`src/rtl/bram_loader.sv`:
```
// rtl/bram_loader.sv - stream-to-BRAM loader with XOR checksum and optional readback verify
//
// Purpose: accepts a byte stream on a valid/ready handshake, writes consecutive
// BRAM addresses starting at a latched base (wrapping modulo 2**ADDR_W), keeps
// an XOR checksum of written bytes, optionally reads the region back and flags
// a checksum mismatch, then pulses done.
//
// Ports:
//   clk, rst            clock, asynchronous active-high reset
//   start               command pulse, sampled only while idle
//   base_addr, length   command parameters, latched on an accepted start
//   in_valid, in_ready, in_data   byte stream handshake
//   busy, done, error, checksum   status to the tester sequencer
//   bram_mode, bram_address, bram_byte_in, bram_byte_out   BRAM port

module bram_loader #(
    parameter int ADDR_W    = 17,
    parameter int DATA_W    = 8,
    parameter int VERIFY_EN = 1
) (
    input  logic              clk,
    input  logic              rst,
    input  logic              start,
    input  logic [ADDR_W-1:0] base_addr,
    input  logic [ADDR_W:0]   length,
    input  logic              in_valid,
    output logic              in_ready,
    input  logic [DATA_W-1:0] in_data,
    output logic              busy,
    output logic              done,
    output logic              error,
    output logic [DATA_W-1:0] checksum,
    output logic              bram_mode,
    output logic [ADDR_W-1:0] bram_address,
    output logic [DATA_W-1:0] bram_byte_in,
    input  logic [DATA_W-1:0] bram_byte_out
);

    typedef enum logic [2:0] {
        S_IDLE,
        S_LOAD,
        S_VERIFY,
        S_DRAIN,
        S_DONE
    } state_t;

    localparam logic [ADDR_W:0] CNT_ONE = {{ADDR_W{1'b0}}, 1'b1};

    state_t              state_q;
    logic [ADDR_W-1:0]   base_q;
    logic [ADDR_W:0]     len_q;
    logic [ADDR_W:0]     cnt_q;
    logic [DATA_W-1:0]   csum_q;
    logic [DATA_W-1:0]   vsum_q;
    logic                err_q;
    logic                done_q;
    logic                mode_q;
    logic [ADDR_W-1:0]   addr_q;
    logic [DATA_W-1:0]   byte_q;
    // Read pipeline: rv1_q = address issued last edge (BRAM samples it next edge),
    // rv2_q = BRAM has registered that read, bram_byte_out is valid this cycle.
    logic                rv1_q;
    logic                rv2_q;

    logic [ADDR_W-1:0]   cur_addr_d;
    logic                last_d;

    // Counter is one bit wider than the address so a full 2**ADDR_W length terminates.
    assign cur_addr_d = base_q + cnt_q[ADDR_W-1:0];
    assign last_d     = (cnt_q == (len_q - CNT_ONE));

    always_ff @(posedge clk or posedge rst) begin
        if (rst) begin
            state_q <= S_IDLE;
            base_q  <= '0;
            len_q   <= '0;
            cnt_q   <= '0;
            csum_q  <= '0;
            vsum_q  <= '0;
            err_q   <= 1'b0;
            done_q  <= 1'b0;
            mode_q  <= 1'b0;
            addr_q  <= '0;
            byte_q  <= '0;
            rv1_q   <= 1'b0;
            rv2_q   <= 1'b0;
        end else begin
            done_q <= 1'b0;
            mode_q <= 1'b0;
            case (state_q)
                S_IDLE: begin
                    if (start) begin
                        base_q  <= base_addr;
                        len_q   <= length;
                        cnt_q   <= '0;
                        csum_q  <= '0;
                        vsum_q  <= '0;
                        err_q   <= 1'b0;
                        rv1_q   <= 1'b0;
                        rv2_q   <= 1'b0;
                        state_q <= (length == '0) ? S_DONE : S_LOAD;
                    end
                end
                S_LOAD: begin
                    if (in_valid) begin
                        mode_q <= 1'b1;
                        addr_q <= cur_addr_d;
                        byte_q <= in_data;
                        csum_q <= csum_q ^ in_data;
                        if (last_d) begin
                            cnt_q   <= '0;
                            state_q <= (VERIFY_EN != 0) ? S_VERIFY : S_DONE;
                        end else begin
                            cnt_q <= cnt_q + CNT_ONE;
                        end
                    end
                end
                S_VERIFY: begin
                    addr_q <= cur_addr_d;
                    cnt_q  <= cnt_q + CNT_ONE;
                    rv1_q  <= 1'b1;
                    rv2_q  <= rv1_q;
                    if (rv2_q) begin
                        vsum_q <= vsum_q ^ bram_byte_out;
                    end
                    if (last_d) begin
                        state_q <= S_DRAIN;
                    end
                end
                S_DRAIN: begin
                    // Let in-flight reads retire; the last one settles the verdict.
                    rv1_q <= 1'b0;
                    rv2_q <= rv1_q;
                    if (rv2_q) begin
                        if (rv1_q) begin
                            vsum_q <= vsum_q ^ bram_byte_out;
                        end else begin
                            err_q   <= ((vsum_q ^ bram_byte_out) != csum_q);
                            state_q <= S_DONE;
                        end
                    end
                end
                S_DONE: begin
                    done_q  <= 1'b1;
                    state_q <= S_IDLE;
                end
                default: state_q <= S_IDLE;
            endcase
        end
    end

    assign in_ready     = (state_q == S_LOAD);
    assign busy         = (state_q == S_LOAD) || (state_q == S_VERIFY) || (state_q == S_DRAIN);
    assign done         = done_q;
    assign error        = err_q;
    assign checksum     = csum_q;
    assign bram_mode    = mode_q;
    assign bram_address = addr_q;
    assign bram_byte_in = byte_q;

endmodule
```
`config.mk`:
```
export PLATFORM = ihp-sg13g2
export DESIGN_NAME = bram_loader
export DESIGN_NICKNAME = d
export VERILOG_FILES = /design/src/rtl/bram_loader.sv
export SDC_FILE = /design/constraint.sdc
export NUM_CORES = 1
export LEC_CHECK = 0
export ABC_AREA = 1
export BUFFER_PORTS_ARGS = -buffer_cell sg13g2_buf_2
export CAP_MARGIN = 10
export CORE_ASPECT_RATIO = 0.9
export CORE_MARGIN = 25
export CORE_UTILIZATION = 46
export CTS_BUF_LIST = sg13g2_buf_4 sg13g2_buf_8 sg13g2_buf_16
export CTS_CLUSTER_DIAMETER = 150
export DETAILED_ROUTE_END_ITERATION = 6
export PLACE_DENSITY = 0.68
export SETUP_SLACK_MARGIN = 0.15
export SYNTH_ARGS = -nofsm -noshare
export SYNTH_HDL_FRONTEND = slang
export SYNTH_SLANG_ARGS = --single-unit
```
`constraint.sdc`:
```
create_clock -name clk -period 2.7 [get_ports clk]
set_input_delay 0.405 -clock clk [delete_from_list [all_inputs] [get_ports clk]]
set_output_delay 0.405 -clock clk [all_outputs]
set_load 0.01 [all_outputs]
```
`ihp-sg13g2_excerpts/config.mk`:
```
# From ihp-sg13g2/config.mk (excerpt)
# The design's config.mk overrides what is set with ?=.
export DONT_USE_CELLS += \
sg13g2_lgcp_1 \
sg13g2_sighold \
sg13g2_slgcp_1 \
sg13g2_dfrbp_2
export IO_PLACER_V ?= Metal2
export IO_PLACER_H ?= Metal3
export MIN_ROUTING_LAYER    ?= Metal2
export MAX_ROUTING_LAYER    ?= Metal5
```
`ihp-sg13g2_excerpts/tech.lef`:
```
# From ihp-sg13g2/lef/sg13g2_tech.lef (excerpt)
LAYER Metal1
  TYPE ROUTING ;
  DIRECTION HORIZONTAL ;
  PITCH 0.42 ;
  WIDTH 0.16 ;
END Metal1
LAYER Metal2
  TYPE ROUTING ;
  DIRECTION VERTICAL ;
  PITCH 0.48 ;
  WIDTH 0.20 ;
END Metal2
LAYER Metal3
  TYPE ROUTING ;
  DIRECTION HORIZONTAL ;
  PITCH 0.42 ;
  WIDTH 0.20 ;
END Metal3
LAYER Metal4
  TYPE ROUTING ;
  DIRECTION VERTICAL ;
  PITCH 0.48 ;
  WIDTH 0.20 ;
END Metal4
LAYER Metal5
  TYPE ROUTING ;
  DIRECTION HORIZONTAL ;
  PITCH 0.42 ;
  WIDTH 0.20 ;
END Metal5
# From ihp-sg13g2/lef/sg13g2_stdcell.lef (excerpt)
SITE CoreSite
  CLASS CORE ;
  SIZE 0.48 BY 3.78 ;
END CoreSite
```
`ihp-sg13g2_excerpts/setRC.tcl`:
```
# From ihp-sg13g2/setRC.tcl (excerpt)
# Resistance in kohm and capacitance in pF, per um of wire. Final timing uses extracted values instead.
set_layer_rc -layer Metal2 -resistance 2.53519E-03 -capacitance 1.69121E-04
set_layer_rc -layer Metal3 -resistance 1.54329E-03 -capacitance 1.82832E-04
set_layer_rc -layer Metal4 -resistance 6.31424E-04 -capacitance 1.66454E-04
set_layer_rc -layer Metal5 -resistance 6.84051E-04 -capacitance 8.57431E-05
set_wire_rc -signal -resistance 2.07259E-03 -capacitance 1.73072E-04
set_wire_rc -clock -resistance 2.48603E-03 -capacitance 1.44812E-04
```
`ihp-sg13g2_excerpts/cells.lib`:
```
/* Excerpt of the cell library that the flow read, with its values unchanged. Cells: for some kinds
   of gate, the type with the most instances after synthesis of the first run. Some cells of the
   worst setup path after synthesis of the first run are included. Delay tables are given for some
   arcs of that path, cut to the rows and columns near its slews and loads. Of an arc's conditions,
   only those that set its delay on the path are kept. Everything else is left out. */
/* ihp-sg13g2/lib/sg13g2_stdcell_typ_1p20V_25C.lib */
library (sg13g2_stdcell_typ_1p20V_25C) {
  delay_model : table_lookup;
  capacitive_load_unit (1,pf);
  leakage_power_unit : "1pW";
  time_unit : "1ns";
  voltage_unit : "1V";
  input_threshold_pct_fall : 50;
  input_threshold_pct_rise : 50;
  nom_temperature : 25;
  nom_voltage : 1.2;
  output_threshold_pct_fall : 50;
  output_threshold_pct_rise : 50;
  slew_lower_threshold_pct_fall : 20;
  slew_lower_threshold_pct_rise : 20;
  slew_upper_threshold_pct_fall : 80;
  slew_upper_threshold_pct_rise : 80;
  operating_conditions (sg13g2_stdcell_typ_1p20V_25C) {
    process : 1;
    temperature : 25;
    voltage : 1.2;
  }
  lu_table_template (TIMING_DELAY_7x7ds1) {
    variable_1 : input_net_transition;
    variable_2 : total_output_net_capacitance;
  }
  cell (sg13g2_a21oi_2) {
    area : 14.5152;
    pin (Y) {
      direction : "output";
      function : "!((A1*A2)+B1)";
      timing () {
        related_pin : "A1";
        timing_sense : negative_unate;
        timing_type : combinational;
        cell_rise (TIMING_DELAY_7x7ds1) {
          index_1 ("0.0966, 0.174");
          index_2 ("0.001, 0.0468, 0.078");
          values ( \
            "0.0672979, 0.210893, 0.301835", \
            "0.0802396, 0.238021, 0.330107" \
          );
        }
      }
    }
    pin (A1) {
      direction : "input";
      capacitance : 0.00581304;
    }
    pin (A2) {
      direction : "input";
      capacitance : 0.00608028;
    }
    pin (B1) {
      direction : "input";
      capacitance : 0.00564011;
    }
  }
  cell (sg13g2_buf_8) {
    area : 23.5872;
    pin (X) {
      direction : "output";
      function : "A";
      timing () {
        related_pin : "A";
        timing_sense : positive_unate;
        timing_type : combinational;
        cell_rise (TIMING_DELAY_7x7ds1) {
          index_1 ("0.0186, 0.0966, 0.174");
          index_2 ("0.001, 0.1872");
          values ( \
            "0.0558704, 0.128711", \
            "0.0936785, 0.167695", \
            "0.118276, 0.194256" \
          );
        }
      }
    }
    pin (A) {
      direction : "input";
      capacitance : 0.00856578;
    }
  }
  cell (sg13g2_dfrbpq_1) {
    area : 48.9888;
    cell_leakage_power : 510.516;
    pin (Q) {
      direction : "output";
      function : "IQ";
    }
    pin (CLK) {
      direction : "input";
      capacitance : 0.00276968;
    }
    pin (D) {
      direction : "input";
      capacitance : 0.00141962;
    }
    pin (RESET_B) {
      direction : "input";
      capacitance : 0.00508666;
    }
    ff (IQ,IQN) {
      clear : "RESET_B'";
      clocked_on : "CLK";
      next_state : "D";
    }
  }
  cell (sg13g2_inv_1) {
    area : 5.4432;
    cell_leakage_power : 63.0032;
    pin (Y) {
      direction : "output";
      function : "!(A)";
    }
    pin (A) {
      direction : "input";
      capacitance : 0.00286745;
    }
  }
  cell (sg13g2_nand2_1) {
    area : 7.2576;
    cell_leakage_power : 81.2456;
    pin (Y) {
      direction : "output";
      function : "!(A*B)";
    }
    pin (A) {
      direction : "input";
      capacitance : 0.00288593;
    }
    pin (B) {
      direction : "input";
      capacitance : 0.00297812;
    }
  }
  cell (sg13g2_nand3_1) {
    area : 9.072;
    pin (Y) {
      direction : "output";
      function : "!(A*B*C)";
      timing () {
        related_pin : "C";
        timing_sense : negative_unate;
        timing_type : combinational;
        cell_fall (TIMING_DELAY_7x7ds1) {
          index_1 ("0.0186, 0.0966, 0.174");
          index_2 ("0.001, 0.0234, 0.039");
          values ( \
            "0.0571511, 0.192513, 0.285443", \
            "0.0828929, 0.223763, 0.317191", \
            "0.099889, 0.250183, 0.344842" \
          );
        }
      }
    }
    pin (A) {
      direction : "input";
      capacitance : 0.00287977;
    }
    pin (B) {
      direction : "input";
      capacitance : 0.00300949;
    }
    pin (C) {
      direction : "input";
      capacitance : 0.00297917;
    }
  }
  cell (sg13g2_nor2_1) {
    area : 7.2576;
    cell_leakage_power : 82.9235;
    pin (Y) {
      direction : "output";
      function : "!(A+B)";
    }
    pin (A) {
      direction : "input";
      capacitance : 0.00304068;
    }
    pin (B) {
      direction : "input";
      capacitance : 0.00291906;
    }
  }
  cell (sg13g2_nor2_2) {
    area : 10.8864;
    pin (Y) {
      direction : "output";
      function : "!(A+B)";
      timing () {
        related_pin : "B";
        timing_sense : negative_unate;
        timing_type : combinational;
        cell_rise (TIMING_DELAY_7x7ds1) {
          index_1 ("0.0186, 0.0966, 0.174, 0.3294");
          index_2 ("0.001, 0.0234");
          values ( \
            "0.0310609, 0.0993172", \
            "0.0515849, 0.133242", \
            "0.062146, 0.161613", \
            "0.0767924, 0.204997" \
          );
        }
      }
    }
    pin (A) {
      direction : "input";
      capacitance : 0.00580332;
    }
    pin (B) {
      direction : "input";
      capacitance : 0.00560432;
    }
  }
  cell (sg13g2_xnor2_1) {
    area : 14.5152;
    pin (Y) {
      direction : "output";
      function : "!(A^B)";
      timing () {
        related_pin : "B";
        timing_sense : positive_unate;
        timing_type : combinational;
        when : "A";
        cell_rise (TIMING_DELAY_7x7ds1) {
          index_1 ("0.0186, 0.0966, 0.174");
          index_2 ("0.001, 0.0234, 0.039");
          values ( \
            "0.0680719, 0.134896, 0.177704", \
            "0.100331, 0.168662, 0.211868", \
            "0.121679, 0.190904, 0.234317" \
          );
        }
      }
      timing () {
        related_pin : "B";
        timing_sense : non_unate;
        timing_type : combinational;
        cell_rise (TIMING_DELAY_7x7ds1) {
          index_1 ("0.0186, 0.0966");
          index_2 ("0.001, 0.0234");
          values ( \
            "0.04714, 0.18021", \
            "0.0754391, 0.216223" \
          );
        }
      }
    }
    pin (A) {
      direction : "input";
      capacitance : 0.00562179;
    }
    pin (B) {
      direction : "input";
      capacitance : 0.00508831;
    }
  }
}
```
== The excerpt's cells in the synthesized netlist of the first run ==
Cells by type
  nand2_1: number 125, area 907.2 um^2
  inv_1: number 104, area 566.1 um^2
  dfrbpq_1: number 102, area 4996.9 um^2
  nor2_1: number 67, area 486.3 um^2
  xnor2_1: number 45, area 653.2 um^2
  nand3_1: number 30, area 272.2 um^2
  nor2_2: number 8, area 87.1 um^2
  buf_8: number 1, area 23.6 um^2
  a21oi_2: number 1, area 14.5 um^2
  types not in the excerpt (21): number 206, area 2111.8 um^2
  all cells: number 689, area 10118.8 um^2

== Slew, load and delay along the worst setup path after synthesis of the first run ==
Ideal clock, no wire load.
Launch
  path kind: register to register
  clock arrival at the launching flip-flop: 0.0000 ns
Arcs
  dfrbpq_1: pins CLK to Q, edge in and out rise to fall, input slew 0.0000 ns, load 0.0137 pF, cell delay 0.1764 ns, output arrival 0.1764 ns
  nor2_2: pins A to Y, edge in and out fall to rise, input slew 0.0509 ns, load 0.0139 pF, cell delay 0.0893 ns, output arrival 0.2657 ns
  nand4_1: pins A to Y, edge in and out rise to fall, input slew 0.0791 ns, load 0.0134 pF, cell delay 0.1795 ns, output arrival 0.4452 ns
  nor2_2: pins B to Y, edge in and out fall to rise, input slew 0.1840 ns, load 0.0108 pF, cell delay 0.1075 ns, output arrival 0.5527 ns
  nand2b_2: pins B to Y, edge in and out rise to fall, input slew 0.0895 ns, load 0.0105 pF, cell delay 0.0716 ns, output arrival 0.6243 ns
  nor2_2: pins B to Y, edge in and out fall to rise, input slew 0.0556 ns, load 0.0110 pF, cell delay 0.0742 ns, output arrival 0.6985 ns
  nand3_1: pins A to Y, edge in and out rise to fall, input slew 0.0686 ns, load 0.0128 pF, cell delay 0.1357 ns, output arrival 0.8341 ns
  nor2_2: pins B to Y, edge in and out fall to rise, input slew 0.1321 ns, load 0.0108 pF, cell delay 0.0958 ns, output arrival 0.9299 ns
  nand2b_2: pins B to Y, edge in and out rise to fall, input slew 0.0805 ns, load 0.0105 pF, cell delay 0.0687 ns, output arrival 0.9986 ns
  nor2_2: pins B to Y, edge in and out fall to rise, input slew 0.0542 ns, load 0.0108 pF, cell delay 0.0730 ns, output arrival 1.0716 ns
  nand2b_2: pins B to Y, edge in and out rise to fall, input slew 0.0676 ns, load 0.0105 pF, cell delay 0.0645 ns, output arrival 1.1361 ns
  nor2_2: pins B to Y, edge in and out fall to rise, input slew 0.0520 ns, load 0.0108 pF, cell delay 0.0723 ns, output arrival 1.2084 ns
  nand2b_2: pins B to Y, edge in and out rise to fall, input slew 0.0673 ns, load 0.0105 pF, cell delay 0.0644 ns, output arrival 1.2728 ns
  xnor2_1: pins B to Y, edge in and out fall to rise, input slew 0.0520 ns, load 0.0051 pF, cell delay 0.0843 ns, output arrival 1.3570 ns
  xnor2_1: pins B to Y, edge in and out rise to rise, input slew 0.0770 ns, load 0.0031 pF, cell delay 0.0986 ns, output arrival 1.4557 ns
  nand3_1: pins C to Y, edge in and out rise to fall, input slew 0.0653 ns, load 0.0087 pF, cell delay 0.1203 ns, output arrival 1.5760 ns
  a21oi_2: pins A1 to Y, edge in and out fall to rise, input slew 0.0991 ns, load 0.0325 pF, cell delay 0.1668 ns, output arrival 1.7428 ns
  buf_8: pins A to X, edge in and out rise to rise, input slew 0.1638 ns, load 0.0327 pF, cell delay 0.1279 ns, output arrival 1.8707 ns
  nor3_1: pins C to Y, edge in and out rise to fall, input slew 0.0362 ns, load 0.0014 pF, cell delay 0.0302 ns, output arrival 1.9009 ns
End of the path
  data arrival time: 1.9009 ns
  data required time: 2.5767 ns
  slack: 0.6758 ns

==> impl_results.html, run 1 <==
<table>
<tr><th>Metric</th><th>Value</th></tr>
<tr><th colspan="2">Outcome</th></tr>
<tr><td>Status</td><td>finished, violations left</td></tr>
<tr><td>Failing checks</td><td>max-fanout violations</td></tr>
<tr><th colspan="2">Global route</th></tr>
<tr><td>First-pass GRT wire length</td><td>31.6 mm</td></tr>
<tr><td>Pin count of the biggest net entering global routing</td><td>17</td></tr>
<tr><td>Total grt overflow</td><td>0</td></tr>
<tr><td>GRT Total Usage</td><td>6.91%</td></tr>
<tr><td>Antenna violations before repair</td><td>0</td></tr>
<tr><td>Vias in the first global route</td><td>4906</td></tr>
<tr><th colspan="2">Worst setup path</th></tr>
<tr><td>Worst path most repeated cell</td><td>sg13g2_nor2_2</td></tr>
<tr><td>Peak fanout along the critical path</td><td>8</td></tr>
<tr><td>Largest stage delay on the critical path</td><td>0.20 ns</td></tr>
<tr><td>Signal arrival time at the worst endpoint</td><td>2.41 ns</td></tr>
<tr><td>Worst Setup Path Type</td><td>reg -&gt; reg</td></tr>
<tr><td>Worst setup EP type</td><td>register</td></tr>
<tr><td>Req. time, crit path</td><td>2.88 ns</td></tr>
<tr><td>Register-to-register setup slack</td><td>0.47 ns</td></tr>
<tr><td>Launching element type of the critical path</td><td>register</td></tr>
<tr><td>CP max-delay cell</td><td>sg13g2_dfrbpq_1</td></tr>
<tr><td>Critical Path, Cell by Cell</td><td>nor2_2, nand4_1, nor2_2, nand2b_2, nor2_2, nand3_1, nor2_2, nand2b_2, nor2_2, nand2b_2, xnor2_1, xnor2_1, nand3_1, nor2_1, nand3_1, a21oi_2, buf_2, nor3_1</td></tr>
<tr><th colspan="2">Logic synthesis</th></tr>
<tr><td>Mapped Cells</td><td>689</td></tr>
<tr><td>Number of warnings issued by yosys</td><td>1</td></tr>
<tr><td>Mean post-synth cell area</td><td>14.7 µm²</td></tr>
<tr><td>Flip-flop and latch count after synthesis</td><td>102</td></tr>
<tr><td>Portion of the post-synthesis area used by sequential elements</td><td>49.4%</td></tr>
<tr><td>Post-synth net total</td><td>744</td></tr>
<tr><td>Cell area after synthesis</td><td>10100 µm²</td></tr>
<tr><td>Yosys cell types</td><td>30</td></tr>
<tr><th colspan="2">STA</th></tr>
<tr><td>Share of the cycle needed by the critical path after routing</td><td>82.7%</td></tr>
<tr><td>Hold Fails Final Rpt</td><td>0</td></tr>
<tr><td>Worst hold slack</td><td>0.271 ns</td></tr>
<tr><td>Max-slew violation total from the final report</td><td>0</td></tr>
<tr><td>Actual slew at the worst max-slew pin</td><td>0.423 ns</td></tr>
<tr><td>Worst-case clock skew</td><td>0.00540 ns</td></tr>
<tr><td>Setup repair after global routing missed its margin</td><td>false</td></tr>
<tr><td>Achievable clock frequency</td><td>0.448 GHz</td></tr>
<tr><td>Accumulated negative setup slack</td><td>0 ns</td></tr>
<tr><td>Time the final worst path needs with I/O delays and setup</td><td>2.23 ns</td></tr>
<tr><td>Final worst setup slack</td><td>0.467 ns</td></tr>
<tr><td>Max-fanout violation count</td><td>1</td></tr>
<tr><td>Max-slew headroom</td><td>83.1%</td></tr>
<tr><td>Setup-violating endpoint count in the final report</td><td>0</td></tr>
<tr><th colspan="2">Floorplanning</th></tr>
<tr><td>Starting Density</td><td>47.8%</td></tr>
<tr><td>I/O pins</td><td>93</td></tr>
<tr><td>Area of the die</td><td>39400 µm²</td></tr>
<tr><td>Total number of tap cells</td><td>0</td></tr>
<tr><td>Die height</td><td>191 µm</td></tr>
<tr><td>Row count</td><td>36</td></tr>
<tr><td>Overall die width</td><td>206 µm</td></tr>
<tr><td>Core ar.</td><td>21200 µm²</td></tr>
<tr><th colspan="2">Power and ir drop</th></tr>
<tr><td>Internal Pwr Total</td><td>4.64 mW</td></tr>
<tr><td>VDD IR max</td><td>8340 µV</td></tr>
<tr><td>Power share of the clock group</td><td>20.8%</td></tr>
<tr><td>Switching power total</td><td>1.87 mW</td></tr>
<tr><td>Fraction of power spent switching nets</td><td>28.7%</td></tr>
<tr><td>Sequential share of power</td><td>48.5%</td></tr>
<tr><td>Fraction of power consumed by combinational cells</td><td>30.7%</td></tr>
<tr><td>Power density over cell area</td><td>547 nW/µm²</td></tr>
<tr><td>Leakage power</td><td>647 nW</td></tr>
<tr><th colspan="2">Clock tree</th></tr>
<tr><td>Clock transition at the registers of the reported paths</td><td>0.03 ns</td></tr>
<tr><td>Maximum buffer depth of the clock tree</td><td>2</td></tr>
<tr><td>Clock tree from TritonCTS</td><td>done</td></tr>
<tr><td>H-Tree Depth</td><td>4</td></tr>
<tr><td>Clock Latency Late Sink</td><td>0.30 ns</td></tr>
<tr><td>TritonCTS Buffers</td><td>17</td></tr>
<tr><td>Buffer type at the clock tree root</td><td>sg13g2_buf_8</td></tr>
<tr><td>Hold-fix buffers, CTS</td><td>0</td></tr>
<tr><td>Number of clock sinks</td><td>102</td></tr>
<tr><th colspan="2">Place</th></tr>
<tr><td>Worst setup slack after placement</td><td>0.342 ns</td></tr>
<tr><td>Number of I/O port buffers</td><td>92</td></tr>
<tr><td>DPL Wire Length</td><td>16.0 mm</td></tr>
<tr><td>Global placement routability congestion</td><td>0.511</td></tr>
<tr><td>Cell area reported after detailed placement</td><td>11100 µm²</td></tr>
<tr><th colspan="2">Routing</th></tr>
<tr><td>Metal3 WL post-DR</td><td>9.23 mm</td></tr>
<tr><td>Routed WL per cell</td><td>23.6 µm</td></tr>
<tr><td>Sum of Metal4 wire segment lengths after detailed routing</td><td>458 µm</td></tr>
<tr><td>Total number of vias</td><td>4739</td></tr>
<tr><td>Pre-Repair DR Iteration Count</td><td>4</td></tr>
<tr><td>Antenna-violating nets left</td><td>0</td></tr>
<tr><td>DRC errors left</td><td>0</td></tr>
<tr><td>Sum of routed wire length over all layers</td><td>19.6 mm</td></tr>
<tr><td>Number of vias per cell after detailed routing</td><td>5.70</td></tr>
<tr><td>Wire length on Metal2</td><td>9.90 mm</td></tr>
<tr><td>Max Used Layer</td><td>Metal4</td></tr>
<tr><td>Initial detailed-routing violation count</td><td>276</td></tr>
<tr><th colspan="2">Worst hold path</th></tr>
<tr><td>Hold crit path type</td><td>in -&gt; reg</td></tr>
<tr><th colspan="2">Cells and area</th></tr>
<tr><td>Ant diodes</td><td>0</td></tr>
<tr><td>Final #Nets</td><td>878</td></tr>
<tr><td>Combined area of the multi-input logic cells</td><td>4380 µm²</td></tr>
<tr><td>Final design instance area without fill</td><td>11900 µm²</td></tr>
<tr><td>P&amp;R area growth vs syn</td><td>17.6%</td></tr>
<tr><td>Fill cell total of the finished layout</td><td>1173</td></tr>
<tr><td>FF/Latch Area</td><td>5000 µm²</td></tr>
<tr><td>Proportion of layout cells with a drive suffix above 1</td><td>15.5%</td></tr>
<tr><th colspan="2">Run</th></tr>
<tr><td>Maximum capacitance violations</td><td>0</td></tr>
</table>
-- critical path: cells and delay by family, from the launching register on --
kind,cells,cell delay [ns]
flip-flops,1,0.20
AO/OA/AOI/OAI,1,0.17
buffers and inverters,1,0.17
XOR/XNOR,2,0.22
AND/OR/NAND/NOR,14,1.34
-- layout by cell type, fill, tap and decap left out, drive strengths merged --
master,synthesis,layout
xnor2,45,45
nand2,126,126
nand3,30,30
mux2,13,13
nor3,29,29
nor4,5,5
nor2,75,75
buf,19,151
o21ai,44,44
nand4,3,3
a22oi,3,3
nand3b,5,5
a221oi,2,2
a21oi,49,49
and3,3,3
inv,105,115
xor2,9,9
dfrbpq,102,102
nand2b,18,18
and2,1,1
nor2b,3,3
-- stage by stage --
stage	cells	total power [mW]	util (%)
final	831	6.51	56.3
after global routing	831	6.92	56.3
after CTS	827	6.53	56.1
after detailed placement	800	5.16	52.3
after global placement	800	5.09	52.3
after floorplan	689	4.54	-
-- cell usage after synthesis --
cell type        instances  area (µm²)
sg13g2_a21oi_1          48         435
sg13g2_a21oi_2           1        14.5
sg13g2_a221oi_1          2        29.0
sg13g2_a22oi_1           3        32.5
sg13g2_and2_1            1        9.07
sg13g2_and3_1            3        38.1
sg13g2_buf_1            16         116
sg13g2_buf_4             2        29.0
sg13g2_buf_8             1        23.6
sg13g2_dfrbpq_1        102        5000
sg13g2_inv_1           104         566
sg13g2_inv_4             1        10.9
sg13g2_mux2_1           12         218
sg13g2_mux2_2            1        20.0
sg13g2_nand2_1         125         907
sg13g2_nand2_2           1        10.9
sg13g2_nand2b_1         14         127
sg13g2_nand2b_2          4        58.1
sg13g2_nand3_1          30         272
sg13g2_nand3b_1          5        63.5
sg13g2_nand4_1           3        32.7
sg13g2_nor2_1           67         486
sg13g2_nor2_2            8        87.1
sg13g2_nor2b_1           3        27.2
sg13g2_nor3_1           28         254
sg13g2_nor3_2            1        16.3
sg13g2_nor4_1            5        54.4
sg13g2_o21ai_1          44         399
sg13g2_xnor2_1          45         653
sg13g2_xor2_1            9         131
-- registers in the layout, summed over array words and instances, names as in the netlist, 3 cells and up --
signal / count
state_q: 3
len_q: 18
cnt_q: 18
checksum: 8
bram_byte_in: 8
base_q: 17
vsum_q: 8
bram_address: 17
-- per-layer routing --
| metal | up-vias | track usage (%) |
|---|---|---|
| Metal5 | - | 0 |
| Metal4 | 0 | 0 |
| Metal3 | 97 | 11.6 |
| Metal2 | 2091 | 16.6 |
| Metal1 | 2551 | - |
-- power groups by stage --
stage	combinational [mW]	sequential (mW)	clock, mW
2_1_floorplan	1.37	3.17	0
3_3_place_gp	1.92	3.16	0
3_5_place_dp	1.98	3.18	0
4_1_cts	1.99	3.17	1.38
5_1_grt	2.27	3.22	1.43
6_report	2.00	3.16	1.35
-- area by class of cell --
| type | count | share of cell area [%] |
|---|---|---|
| flip-flops and latches | 102 | 42.0 |
| clock inverters | 10 | 0.457 |
| repair buffers | 134 | 9.66 |
| inverters | 105 | 4.85 |
| multi-input cells | 463 | 36.8 |
| clock buffers | 17 | 6.29 |
-- logic make-up after synthesis --
kind of cell	after synthesis	synth area share, %
AND/OR/NAND/NOR	298	24.2
buffers and inverters	124	7.37
flip-flops	102	49.4
AO/OA/AOI/OAI	98	9.00
XOR/XNOR	54	7.75
multiplexers	13	2.35
-- final timing paths --
path                             startpoint               end  cells after the start
hold reg to reg            bram_address[16]  bram_address[16]                      2
setup reg to reg                   len_q[0]          cnt_q[3]                     18
max in group asynchronous               rst         base_q[3]                      5
setup / recovery                   len_q[0]          cnt_q[3]                     18
min in group asynchronous               rst       checksum[5]                      2
hold / removal                base_addr[12]        base_q[12]                      3
-- repair_timing --
action                                  CTS  global route
endpoints found under the setup margin    0            15
resized for setup                         0             1
setup buffers                             0             4
(Power assumes the default switching activity.)
==> run 2, diff against run 1 <==
clock period = 2.2 ns   (was 2.7 ns; I/O delays follow)
==> run 2 against run 1 <==
Compared with the run above:
- the run still ends with max-fanout violations unresolved
- cell area grew 2.5%
- hold slack lost 0.070 ns
- power grew 25%
- largest cell class unchanged
- combinational power grew 28%
==> impl_results.html, run 2 (same netlist as run 1, synthesis figures left out) <==
<table>
<tr><th>Metric</th><th>Value</th></tr>
<tr><th colspan="2">Cells and area</th></tr>
<tr><td>P&amp;R area growth vs syn</td><td>20.6%</td></tr>
<tr><td>Final #Nets</td><td>908 (+3.4%)</td></tr>
<tr><td>Proportion of layout cells with a drive suffix above 1</td><td>17.4% (+1.9 points)</td></tr>
<tr><td>Final design utilization</td><td>57.7% (+1.4 points)</td></tr>
<tr><td>Ant diodes</td><td>0 (unchanged)</td></tr>
<tr><td>Most common cell after layout, fill and taps aside</td><td>sg13g2_nand2_1</td></tr>
<tr><td>Top library cells by usage in the layout, fill and taps aside</td><td>sg13g2_nand2_1, sg13g2_inv_1, sg13g2_dfrbpq_1, sg13g2_buf_2, sg13g2_buf_1</td></tr>
<tr><td>Number of standard cells in the layout, taps in and fillers out</td><td>861 (+3.6%)</td></tr>
<tr><td>Registers with the highest flip-flop counts</td><td>cnt_q (18), len_q (18)</td></tr>
<tr><th colspan="2">Global route</th></tr>
<tr><td>Antenna violations before repair</td><td>0 (unchanged)</td></tr>
<tr><td>Vias in the first global route</td><td>4877 (-0.59%)</td></tr>
<tr><td>Pin count of the biggest net entering global routing</td><td>17 (unchanged)</td></tr>
<tr><td>First-pass GRT wire length</td><td>31.0 mm (-1.8%)</td></tr>
<tr><td>Total grt overflow</td><td>0 (unchanged)</td></tr>
<tr><td>GRT Total Usage</td><td>6.85% (-0.062 points)</td></tr>
<tr><th colspan="2">Power and ir drop</th></tr>
<tr><td>Power share of the clock group</td><td>20.4% (-0.4 points)</td></tr>
<tr><td>Switching power total</td><td>2.32 mW (+24%)</td></tr>
<tr><td>VDD IR max</td><td>11800 µV (+42%)</td></tr>
<tr><td>Leakage power</td><td>626 nW (-3.3%)</td></tr>
<tr><td>Internal Pwr Total</td><td>5.78 mW (+25%)</td></tr>
<tr><td>Fraction of power spent switching nets</td><td>28.6% (-0.065 points)</td></tr>
<tr><td>Power density over cell area</td><td>664 nW/µm² (+21%)</td></tr>
<tr><td>Power, Total</td><td>8.10 mW (+25%)</td></tr>
<tr><td>Fraction of power consumed by combinational cells</td><td>31.7% (+1.0 points)</td></tr>
<tr><td>Sequential share of power</td><td>47.9% (-0.6 points)</td></tr>
<tr><th colspan="2">Clock tree</th></tr>
<tr><td>Clock Latency Late Sink</td><td>0.29 ns (about the same)</td></tr>
<tr><td>Number of clock sinks</td><td>102 (unchanged)</td></tr>
<tr><td>Buffer type at the clock tree root</td><td>sg13g2_buf_8</td></tr>
<tr><td>Maximum buffer depth of the clock tree</td><td>2 (unchanged)</td></tr>
<tr><td>Clock tree from TritonCTS</td><td>done</td></tr>
<tr><td>H-Tree Depth</td><td>4 (unchanged)</td></tr>
<tr><td>TritonCTS Buffers</td><td>17 (unchanged)</td></tr>
<tr><td>Hold-fix buffers, CTS</td><td>0 (unchanged)</td></tr>
<tr><td>Clock transition at the registers of the reported paths</td><td>0.03 ns (about the same)</td></tr>
<tr><th colspan="2">Floorplanning</th></tr>
<tr><td>Total number of tap cells</td><td>0 (unchanged)</td></tr>
<tr><td>Starting Density</td><td>47.8% (unchanged)</td></tr>
<tr><td>Core ar.</td><td>21200 µm² (unchanged)</td></tr>
<tr><td>Die height</td><td>191 µm (unchanged)</td></tr>
<tr><td>Area of the die</td><td>39400 µm² (unchanged)</td></tr>
<tr><td>Row count</td><td>36 (unchanged)</td></tr>
<tr><td>Overall die width</td><td>206 µm (unchanged)</td></tr>
<tr><td>I/O pins</td><td>93 (unchanged)</td></tr>
<tr><th colspan="2">Outcome</th></tr>
<tr><td>Status</td><td>finished, violations left</td></tr>
<tr><td>Failing checks</td><td>max-fanout violations</td></tr>
<tr><th colspan="2">STA</th></tr>
<tr><td>Setup-violating endpoint count in the final report</td><td>0 (unchanged)</td></tr>
<tr><td>Actual slew at the worst max-slew pin</td><td>0.431 ns (+0.00756 ns)</td></tr>
<tr><td>Time the final worst path needs with I/O delays and setup</td><td>2.04 ns (-0.190 ns)</td></tr>
<tr><td>Achievable clock frequency</td><td>0.490 GHz (+9.3%)</td></tr>
<tr><td>Setup repair after global routing missed its margin</td><td>true</td></tr>
<tr><td>Worst-case clock skew</td><td>0.00380 ns (-0.00160 ns)</td></tr>
<tr><td>Hold Fails Final Rpt</td><td>0 (unchanged)</td></tr>
<tr><td>Worst hold slack</td><td>0.201 ns (-0.0701 ns)</td></tr>
<tr><td>Max-fanout violation count</td><td>1 (unchanged)</td></tr>
<tr><td>Accumulated negative setup slack</td><td>0 ns (unchanged)</td></tr>
<tr><td>Max-slew headroom</td><td>82.8% (-0.30 points)</td></tr>
<tr><td>Max-slew violation total from the final report</td><td>0 (unchanged)</td></tr>
<tr><td>Share of the cycle needed by the critical path after routing</td><td>92.9% (+10 points)</td></tr>
<tr><th colspan="2">Worst setup path</th></tr>
<tr><td>Register-to-register setup slack</td><td>0.16 ns (-0.31 ns)</td></tr>
<tr><td>Req. time, crit path</td><td>2.37 ns (-0.51 ns)</td></tr>
<tr><td>Peak fanout along the critical path</td><td>8 (unchanged)</td></tr>
<tr><td>Worst setup EP type</td><td>register</td></tr>
<tr><td>Worst Setup Path Type</td><td>reg -&gt; reg</td></tr>
<tr><td>Launching element type of the critical path</td><td>register</td></tr>
<tr><td>Signal arrival time at the worst endpoint</td><td>2.21 ns (-0.20 ns)</td></tr>
<tr><th colspan="2">Routing</th></tr>
<tr><td>Metal3 WL post-DR</td><td>9.02 mm (-2.2%)</td></tr>
<tr><td>Initial detailed-routing violation count</td><td>265 (-4.0%)</td></tr>
<tr><td>Sum of Metal4 wire segment lengths after detailed routing</td><td>580 µm (+27%)</td></tr>
<tr><td>DRC errors left</td><td>0 (unchanged)</td></tr>
<tr><td>Number of vias per cell after detailed routing</td><td>5.59 (-1.9%)</td></tr>
<tr><td>Sum of routed wire length over all layers</td><td>20.1 mm (+2.6%)</td></tr>
<tr><td>Routed WL per cell</td><td>23.3 µm (-0.99%)</td></tr>
<tr><td>Pre-Repair DR Iteration Count</td><td>4 (unchanged)</td></tr>
<tr><td>Wire length on Metal2</td><td>10.5 mm (+5.8%)</td></tr>
<tr><td>Antenna-violating nets left</td><td>0 (unchanged)</td></tr>
<tr><td>Total number of vias</td><td>4816 (+1.6%)</td></tr>
<tr><th colspan="2">Place</th></tr>
<tr><td>Global placement routability congestion</td><td>0.511 (about the same)</td></tr>
<tr><td>DPL Wire Length</td><td>16.1 mm (+0.48%)</td></tr>
<tr><td>Number of I/O port buffers</td><td>92 (unchanged)</td></tr>
<tr><td>Placed cell count</td><td>806 (+0.75%)</td></tr>
<tr><th colspan="2">Run</th></tr>
<tr><td>Maximum capacitance violations</td><td>0 (unchanged)</td></tr>
<tr><th colspan="2">Worst hold path</th></tr>
<tr><td>Hold crit path type</td><td>in -&gt; reg</td></tr>
</table>
## run 2: changes by cell type in the layout (fill, tap and decap cells not counted)
cell,previous run,this run
sg13g2_buf_1,39,65
sg13g2_dfrbpq_1,102,96
sg13g2_dfrbpq_2,0,6
sg13g2_inv_1,114,109
sg13g2_inv_2,0,4
sg13g2_nor2_1,67,64
sg13g2_nor2_2,8,11
sg13g2_buf_2,94,96
sg13g2_buf_8,1,3
sg13g2_nand2_1,125,123
sg13g2_nand2_2,1,3
sg13g2_inv_4,1,2
sg13g2_nor3_1,28,27
sg13g2_nor3_2,1,2
## run 2: metal layers
layer,GRT usage (%),vias to the layer above,part of all wire (%)
Metal4,0.0560,3,2.9
Metal2,16.6,2117,52
Metal1,-,2606,-
Metal5,0,-,0.070
Metal3,11.3,90,45
## run 2: layout make-up
class	instances	area, µm²
clock buffer	17	749
fill	1182	8960
multi-input combinational	463	4400
sequential	102	5010
timing repair buffer	164	1400
clock inverter	10	54.4
inverter	105	590
## run 2: final timing paths
kind	cells after the start	end	start
max	18	cnt_q[3]	len_q[0]
min	3	base_q[3]	base_addr[3]
max reg2reg	18	cnt_q[3]	len_q[0]
min reg2reg	2	bram_address[6]	bram_address[6]
max in group asynchronous	4	bram_address[13]	rst
min in group asynchronous	2	error	rst
## run 2: timing repair
item / 4_1_cts / 5_1_grt
gates resized for setup: 10 / 13
setup buffers: 8 / 20
pin swaps: 9 / 16
setup endpoints to repair: 21 / 24
## run 2: worst max-delay path, stage by stage (launching register included)
cell and delay [ns]:
sg13g2_dfrbpq_2 0.19, sg13g2_nor2_2 0.06, sg13g2_nand4_1 0.13, sg13g2_nor2_2 0.09, sg13g2_nand2b_2 0.07, sg13g2_nor2_2 0.09
sg13g2_nand3_1 0.13, sg13g2_nor2_2 0.10, sg13g2_nand2b_2 0.07, sg13g2_nor2_2 0.08, sg13g2_nand2b_2 0.07, sg13g2_nor2_2 0.08
sg13g2_nand2b_2 0.08, sg13g2_xnor2_1 0.12, sg13g2_xnor2_1 0.12, sg13g2_nand3_1 0.13, sg13g2_a21oi_2 0.15, sg13g2_buf_8 0.12
sg13g2_nor3_1 0.04
## run 2: metrics by stage
stage	instance area (µm²)	worst slack, ns
CTS	12000	0.152
floorplan	10100	0.176
detailed placement	11100	-0.0157
finish	12200	0.157
global placement	11100	0.151
global route	12200	-0.0112
## run 2: power groups by stage
stage | Sequential [mW] | Combinational, mW | Clock [mW]
4_1_cts | 3.88 | 2.53 | 1.68
2_1_floorplan | 3.88 | 1.68 | 0
3_3_place_gp | 3.87 | 2.38 | 0
3_5_place_dp | 3.89 | 2.45 | 0
6_report | 3.88 | 2.57 | 1.65
5_1_grt | 3.95 | 2.91 | 1.76
